[config.mk]
export PLATFORM = asap7
export DESIGN_NAME = uart_tx_buffered
export DESIGN_NICKNAME = d
export VERILOG_FILES = /design/src/rtl/uart_tx_buffered.sv
export SDC_FILE = /design/constraint.sdc
export NUM_CORES = 1
export LEC_CHECK = 0
export BUFFER_PORTS_ARGS = -buffer_cell BUFx2_ASAP7_75t_R
export CORE_MARGIN = 1
export CORE_UTILIZATION = 50
export CORNER = BC
export CTS_BUF_LIST = BUFx8_ASAP7_75t_R
export CTS_CLUSTER_DIAMETER = 40
export DETAILED_ROUTE_END_ITERATION = 12
export GPL_TIMING_DRIVEN = 0
export PLACE_DENSITY = 0.68
export SYNTH_ARGS = -nofsm -noshare
export SYNTH_HDL_FRONTEND = slang
export SYNTH_SLANG_ARGS = --single-unit
[constraint.sdc]
# times in ps, capacitances in fF
create_clock -name clk -period 530 [get_ports clk]
set_clock_uncertainty 10 [all_clocks]
set_input_delay 26.5 -clock clk [delete_from_list [all_inputs] [get_ports clk]]
set_output_delay 26.5 -clock clk [all_outputs]
set_load 0.5 [all_outputs]
[src/rtl/uart_tx_buffered.sv]
// Buffered 8N1 UART transmitter: byte FIFO in front of a serializer.
// Frames go out LSB first, back to back with no idle gap.
module uart_tx_buffered #(
    parameter int CLKDIV = 15,
    parameter int AW     = 4
) (
    input  logic          clk,
    input  logic          rst,
    input  logic [7:0]    din,
    input  logic          din_valid,
    output logic          din_ready,
    output logic [AW:0]   used_slots,
    output logic          tx_pin,
    output logic          tx_busy
);

    localparam int DEPTH = 2 ** AW;
    localparam int CW    = $clog2(CLKDIV);

    localparam logic [CW-1:0] RELOAD = CW'(CLKDIV - 1);
    localparam logic [CW-1:0] CNT_ONE = CW'(1);
    localparam logic [AW:0]   FULL = (AW + 1)'(DEPTH);
    localparam logic [AW:0]   SLOT_ONE = (AW + 1)'(1);
    localparam logic [AW-1:0] PTR_ONE = AW'(1);

    localparam logic [1:0] IDLE  = 2'd0;
    localparam logic [1:0] START = 2'd1;
    localparam logic [1:0] DATA  = 2'd2;
    localparam logic [1:0] STOP  = 2'd3;

    logic [7:0]    mem [DEPTH];
    logic [AW-1:0] wr_ptr;
    logic [AW-1:0] rd_ptr;
    logic [AW:0]   count;

    logic [1:0]    state;
    logic [CW-1:0] baud;
    logic [2:0]    bit_idx;
    logic [7:0]    shift;

    logic          push;
    logic          pop;
    logic          expire;
    logic [7:0]    head;

    // Ready comes only from the registered count, never from din_valid.
    assign din_ready  = (count != FULL);
    assign used_slots = count;
    assign push       = din_valid & din_ready;
    assign expire     = (baud == '0);
    assign head       = mem[rd_ptr];

    // Pop when idle with data, or when a stop bit ends and more is queued.
    assign pop = (count != '0) &&
                 ((state == IDLE) || ((state == STOP) && expire));

    // FIFO storage; contents need no reset because count gates every read.
    always_ff @(posedge clk) begin
        if (push) begin
            mem[wr_ptr] <= din;
        end
    end

    // FIFO pointers and occupancy; push and pop together leave count alone.
    always_ff @(posedge clk or posedge rst) begin
        if (rst) begin
            wr_ptr <= '0;
            rd_ptr <= '0;
            count  <= '0;
        end else begin
            if (push) begin
                wr_ptr <= wr_ptr + PTR_ONE;
            end
            if (pop) begin
                rd_ptr <= rd_ptr + PTR_ONE;
            end
            unique case ({push, pop})
                2'b10:   count <= count + SLOT_ONE;
                2'b01:   count <= count - SLOT_ONE;
                default: count <= count;
            endcase
        end
    end

    // Serializer FSM; tx_pin is a flop so the pad never sees decode glitches.
    always_ff @(posedge clk or posedge rst) begin
        if (rst) begin
            state   <= IDLE;
            baud    <= '0;
            bit_idx <= '0;
            shift   <= '0;
            tx_pin  <= 1'b1;
            tx_busy <= 1'b0;
        end else begin
            unique case (state)
                IDLE: begin
                    tx_pin  <= 1'b1;
                    tx_busy <= 1'b0;
                    if (pop) begin
                        shift   <= head;
                        baud    <= RELOAD;
                        tx_pin  <= 1'b0;
                        tx_busy <= 1'b1;
                        state   <= START;
                    end
                end
                START: begin
                    if (!expire) begin
                        baud <= baud - CNT_ONE;
                    end else begin
                        baud    <= RELOAD;
                        tx_pin  <= shift[0];
                        bit_idx <= '0;
                        state   <= DATA;
                    end
                end
                DATA: begin
                    if (!expire) begin
                        baud <= baud - CNT_ONE;
                    end else begin
                        baud    <= RELOAD;
                        shift   <= {1'b0, shift[7:1]};
                        bit_idx <= bit_idx + 3'd1;
                        if (bit_idx == 3'd7) begin
                            tx_pin <= 1'b1;
                            state  <= STOP;
                        end else begin
                            tx_pin <= shift[1];
                        end
                    end
                end
                STOP: begin
                    if (!expire) begin
                        baud <= baud - CNT_ONE;
                    end else if (pop) begin
                        shift  <= head;
                        baud   <= RELOAD;
                        tx_pin <= 1'b0;
                        state  <= START;
                    end else begin
                        tx_busy <= 1'b0;
                        state   <= IDLE;
                    end
                end
                default: begin
                    state <= IDLE;
                end
            endcase
        end
    end

endmodule

# == After elaboration in Yosys (flattened, before gate mapping) ==
# Memories as Yosys holds them, arrays and structs flattened.
# Cells that the tools add are included.
# word_totals
regBits,32
mem_bits_rw,128
in_bits,11
out_inout_bits,8
wordCells,79
mem_count,1
# memory_table
memory,words,word_bits,rd,rd_clocked_by_memory_dff,write_ports,line_no,source
mem,16,8,1,0,1,31,logic [7:0] mem [DEPTH];
# op_classes
addsub,6
eq_ne,14
n_mux,32
bitwise,1
n_reduce_logical,16
# ops
op,count
two-way mux 8 bit,3
one-hot mux 8 bit (3 select lines),1
inequality test 2 bit (second input constant),7
two-way mux 1 bit,12
two-way mux 4 bit,3
one-hot mux 4 bit (3 select lines),1
two-way mux 2 bit,5
one-hot mux 5 bit (2 select lines),1
AND reduction 3 bit,3
adder 4 x 1 -> 4 bit (second input constant),2
one-hot mux 2 bit (4 select lines),1
equality test 2 bit (second input constant),3
two-way mux 3 bit,2
one-hot mux 3 bit (2 select lines),1
nonzero test 2 bit,3
adder 5 x 1 -> 5 bit (second input constant),1
inequality test 5 bit (second input constant),1
AND reduction 5 bit,1
nonzero test 5 bit,1
subtractor 5 x 1 -> 5 bit (second input constant),1
equality test 2 x 1 -> 1 bit (second input constant),2
logical NOT 4 bit,1
one-hot mux 1 bit (4 select lines),1
AND reduction 4 bit,1
10 further kinds,11

# == Logic depth before layout (Yosys ltp) ==
# depth
word_depth,7
mapped_depth,11
depth_no_buf,10

# == Least setup slack after synthesis ==
# OpenSTA, ideal clock, no wires.
# synth_path
kind,reg2reg
start,"register count[3], in the netlist used_slots[3]"
end,"register count[3], in the netlist used_slots[3]"
setup_ps,14.7
arrival_ps,261.4
required_time_ps,505.3
path_slack_ps,243.9
stages_incl_launch_ff,12
n_path_buf,1
period_less_slack_ps,286.1
path_cell_list,DFFASRHQNx1 -> AND4x2 -> AO21x1 -> BUFx3 -> NAND3x1 -> INVx2 -> FAx1 -> INVx1 -> FAx1 -> AND4x1 -> AO21x1 -> XNOR2x2
# synth_between
elab_chain_cells,4
word_cells_on_any_way,10
cone_classes,2 x add/sub; 3 x eq/ne; 1 x mux; 1 x bitwise; 3 x reduce/logical
# synth_rtl
element,line_no,source
from (decl),34,logic [AW:0] count;
from (signal assigned),78,2'b10: count <= count + SLOT_ONE;
from (signal assigned),79,2'b01: count <= count - SLOT_ONE;
from (signal assigned),80,default: count <= count;
inequality test 5 bit / nonzero test 5 bit (equally long branches),"47, 54",
bitwise AND 1 bit / logical AND 1 bit (equally long branches),"49, 54",
equality test 2 x 1 -> 1 bit / equality test 2 bit (equally long branches),77,"unique case ({push, pop})"
one-hot mux 5 bit (2 select lines) / nonzero test 2 bit (equally long branches),n/a,
# Several ways; a longest one is shown, not always the timed one.
# A chain may end at the register's enable or synchronous reset.

# == Worst setup path after layout ==
# Same ends and word-level chain as after synthesis.

==> flow_summary_export.csv <==
group,metric,value,unit
yosys,ys.flop_type,"DFFHQNx1",
global_route,track_usage,11.0,%
yosys,synth_most_common_cell,"DFFHQNx1",
power,finalPower,2.01,mW
drt,drt-pass1-iter-count,4,
sta,fmax,3260,MHz
sta,maxSlewHeadroom,34.8,%
sta,fin_crit,307,ps
floorplan,fp.dieArea,295,sq um
drt,wl_per_cell,2.47,um
floorplan,num_io_pins,19,
clock_network,cts_sinks,160,
worst_setup_path,worstPathArrival,333,ps
floorplan,rows,55,
clock_network,path_clk_slew,16,ps
power,power_density,15800,nW/um^2
yosys,async_flop_share,20.0,%
yosys,synth_area_per_cell,0.132,sq um
drt,ant_nets,0,
hold_path,hold_path_class,"in -> reg",
worst_setup_path,r2r-start,"used_slots[3]",
drt,m2Wirelength,1.08,mm
worst_setup_path,cp.required,557,ps
floorplan,core_area,225,sq um
yosys,synthTopCellsByCount,"128 x DFFHQNx1, 127 x AO21x1, 116 x NOR2x1",
sta,fin_tns_setup,0,ps
drt,drt-initial-drc-count,241,
worst_setup_path,ff2ff_path_depth,11,
sta,rsz0062_at_grt,"false",
hold_path,hp-start,"din[5]",
yosys,synthTopCellsByArea,"DFFHQNx1 32%, DFFASRHQNx1 11%, AO21x1 9.7%",
final_layout,layout-drive-gt1-share,28.9,%
clock_network,cts-root-buf,"BUFx8",
yosys,synth_top_area_share,32.5,%
hold_path,hold_depth,3,
yosys,syn_inst,871,
worst_setup_path,rrSetupSlack,223,ps
clock_network,cts_buffers,17,
place,dp_hpwl,1.86,mm
worst_setup_path,r2r_end,"used_slots[3]",
drt,wl_m4,234,um
worst_setup_path,worstSetupPathType,"reg -> reg",
clock_network,clk_latency,50,ps
final_layout,area_growth,10.9,%
run,maxCapViolCount,0,
place,numPortBuffers,18,
power,peakVddDrop,0.00472,V
clock_network,cts_setup_buffers,0,
yosys,yosysSeqAreaShare,43.0,%
drt,dr_wl_m3,1.31,mm
global_route,grt_pass1_wl,4.00,mm
sta,tightest_slew,209,ps
worst_setup_path,critPathLaunchType,"register",
sta,hold_violations,0,
yosys,yosys.cell_types.count,38,
drt,drc,0,
drt,viasPerCell,7.59,
run_status,status,"finished, final reports clean",
floorplan,die_w,17.2,um
global_route,grt_pass1_vias,7217,
place,place_area,121,sq um
sta,min_period_over_period,57.8,%
final_layout,fin_nets,970,
floorplan,die_h,17.2,um
global_route,grt_remaining_overflow,0,
power,cellLeakagePower,77.3,nW
yosys,syn-cell-area,115,sq um
clock_network,h-tree-depth,4,
final_layout,diodes,0,
hold_path,worst_hold_path.endpoint,"mem[11][5]",
floorplan,start_util,51.2,%
drt,vias,8197,
final_layout,stdcell_area,127,sq um
drt,finalWirelength,2.67,mm
clock_network,tritoncts,"built",
clock_network,clock_path_buffers,2,
place,gp_congestion,0.598,
worst_setup_path,worstPathMaxFanout,8,
yosys,yosys_warnings,1,
yosys,synth_top_cell_by_area,"DFFHQNx1",
yosys,ys_ff_latch,160,
worst_setup_path,end_kind,"register",
global_route,grt_start_max_net_pins,33,
sta,slew_viol_final,0,
sta,finalSetupViolCount,0,
[cell usage in the layout (no fill, tap or decap), types with 2 or more instances in the layout]
master / synthesis / routed
DFFHQNx1: 128 / 128
AND5x2: 6 / 6
NOR2x1: 116 / 116
OR2x2: 6 / 6
OA211x2: 48 / 48
BUFx3: 9 / 9
XNOR2x2: 9 / 9
AND3x1: 15 / 15
INVx6: 0 / 3
INVx3: 0 / 2
BUFx6f: 6 / 6
AND4x1: 12 / 12
AOI21x1: 9 / 9
TIEHIx1: 1 / 32
BUFx2: 49 / 85
INVx1: 72 / 72
AO32x1: 5 / 5
OR4x1: 8 / 8
FAx1: 2 / 2
AO21x2: 11 / 11
OR5x1: 7 / 7
DFFASRHQNx1: 32 / 32
OA21x2: 27 / 27
NAND2x1: 96 / 96
CKINVDCx8: 0 / 2
OR3x1: 12 / 12
AND2x2: 26 / 26
INVx5: 0 / 3
AO31x2: 4 / 4
BUFx8: 0 / 17
OAI21x1: 6 / 6
INVx2: 3 / 5
AND5x1: 2 / 2
AOI22x1: 5 / 5
AOI221x1: 2 / 2
AO33x2: 4 / 4
AO21x1: 127 / 127
[sequential cells by signal, summed over array words and instances (netlist names)]
signal	flops
mem	128
shift	8
used_slots	5
baud	4
rd_ptr	4
wr_ptr	4
bit_idx	3
state	2
tx_busy	1
tx_pin	1
[stage by stage]
stage	util, %	hold slack (ps)	setup slack (ps)	std cells
detailed placement	53.8	25.2	224	1030
CTS	56.8	0.162	223	1080
global route	56.8	0.720	213	1080
floorplan	-	19.6	244	902
global placement	53.8	24.8	228	1030
finish	56.8	2.42	223	1080
[metal layers]
metal  global-route usage, %  up-vias  share of wire, %
M1                         -     3070                 -
M2                      26.8     4610                40
M3                      22.1      472                49
M4                      2.30       41               8.8
M5                      2.31        4               1.6
M6                         0        0             0.037
M7                         0        -                 0
[repair_timing]
item / CTS / global route
hold buffers: 18 / 0
endpoints found under the hold margin: 44 / 0
resized for setup: 0 / 0
[worst max-delay path, stage by stage (launching register included)]
cell	delay, ps
DFFASRHQNx1	58
AND4x2	28
AO21x1	16
BUFx3	18
NAND3x1	23
INVx2	15
FAx1	26
INVx1	14
FAx1	24
AND4x1	26
AO21x1	13
XNOR2x2	21
[cell type report]
cell class	count	area, sq um
clock inverter	15	2.32
clock buffer	17	2.97
inverter	75	3.32
tie	32	1.40
sequential	160	49.5
timing repair buffer	36	2.62
buffer	65	5.35
tap	110	3.21
fill	1183	97.1
multi-input combinational	570	56.8
[how the worst max path moves through the flow]
stage                        startpoint            end  slack, ps  cells past startpoint
after floorplan           used_slots[3]  used_slots[3]        244                     11
after global routing      used_slots[3]  used_slots[3]        213                     10
after detailed placement  used_slots[3]  used_slots[3]        224                     10
final                     used_slots[3]  used_slots[3]        223                     11
after CTS                 used_slots[3]  used_slots[3]        223                     10
after global placement    used_slots[3]  used_slots[3]        228                     10
[power by group]
part | switching (mW) | internal (mW)
Clock | 0.204 | 0.167
Sequential | 0.163 | 0.816
Combinational | 0.289 | 0.371
[cells by family (layout without fill, tap and decap cells)]
kind of cell	after synthesis	in the layout	synth area share [%]
adder cells (fa/ha/maj)	2	2	0.355
buffers and inverters	140	208	7.55
XOR/XNOR	10	10	1.40
AND/OR/NAND/NOR	308	308	25.1
AO/OA/AOI/OAI	250	250	22.6
other	1	32	0.0381
flip-flops	160	160	43.0
(Power assumes the default switching activity.)
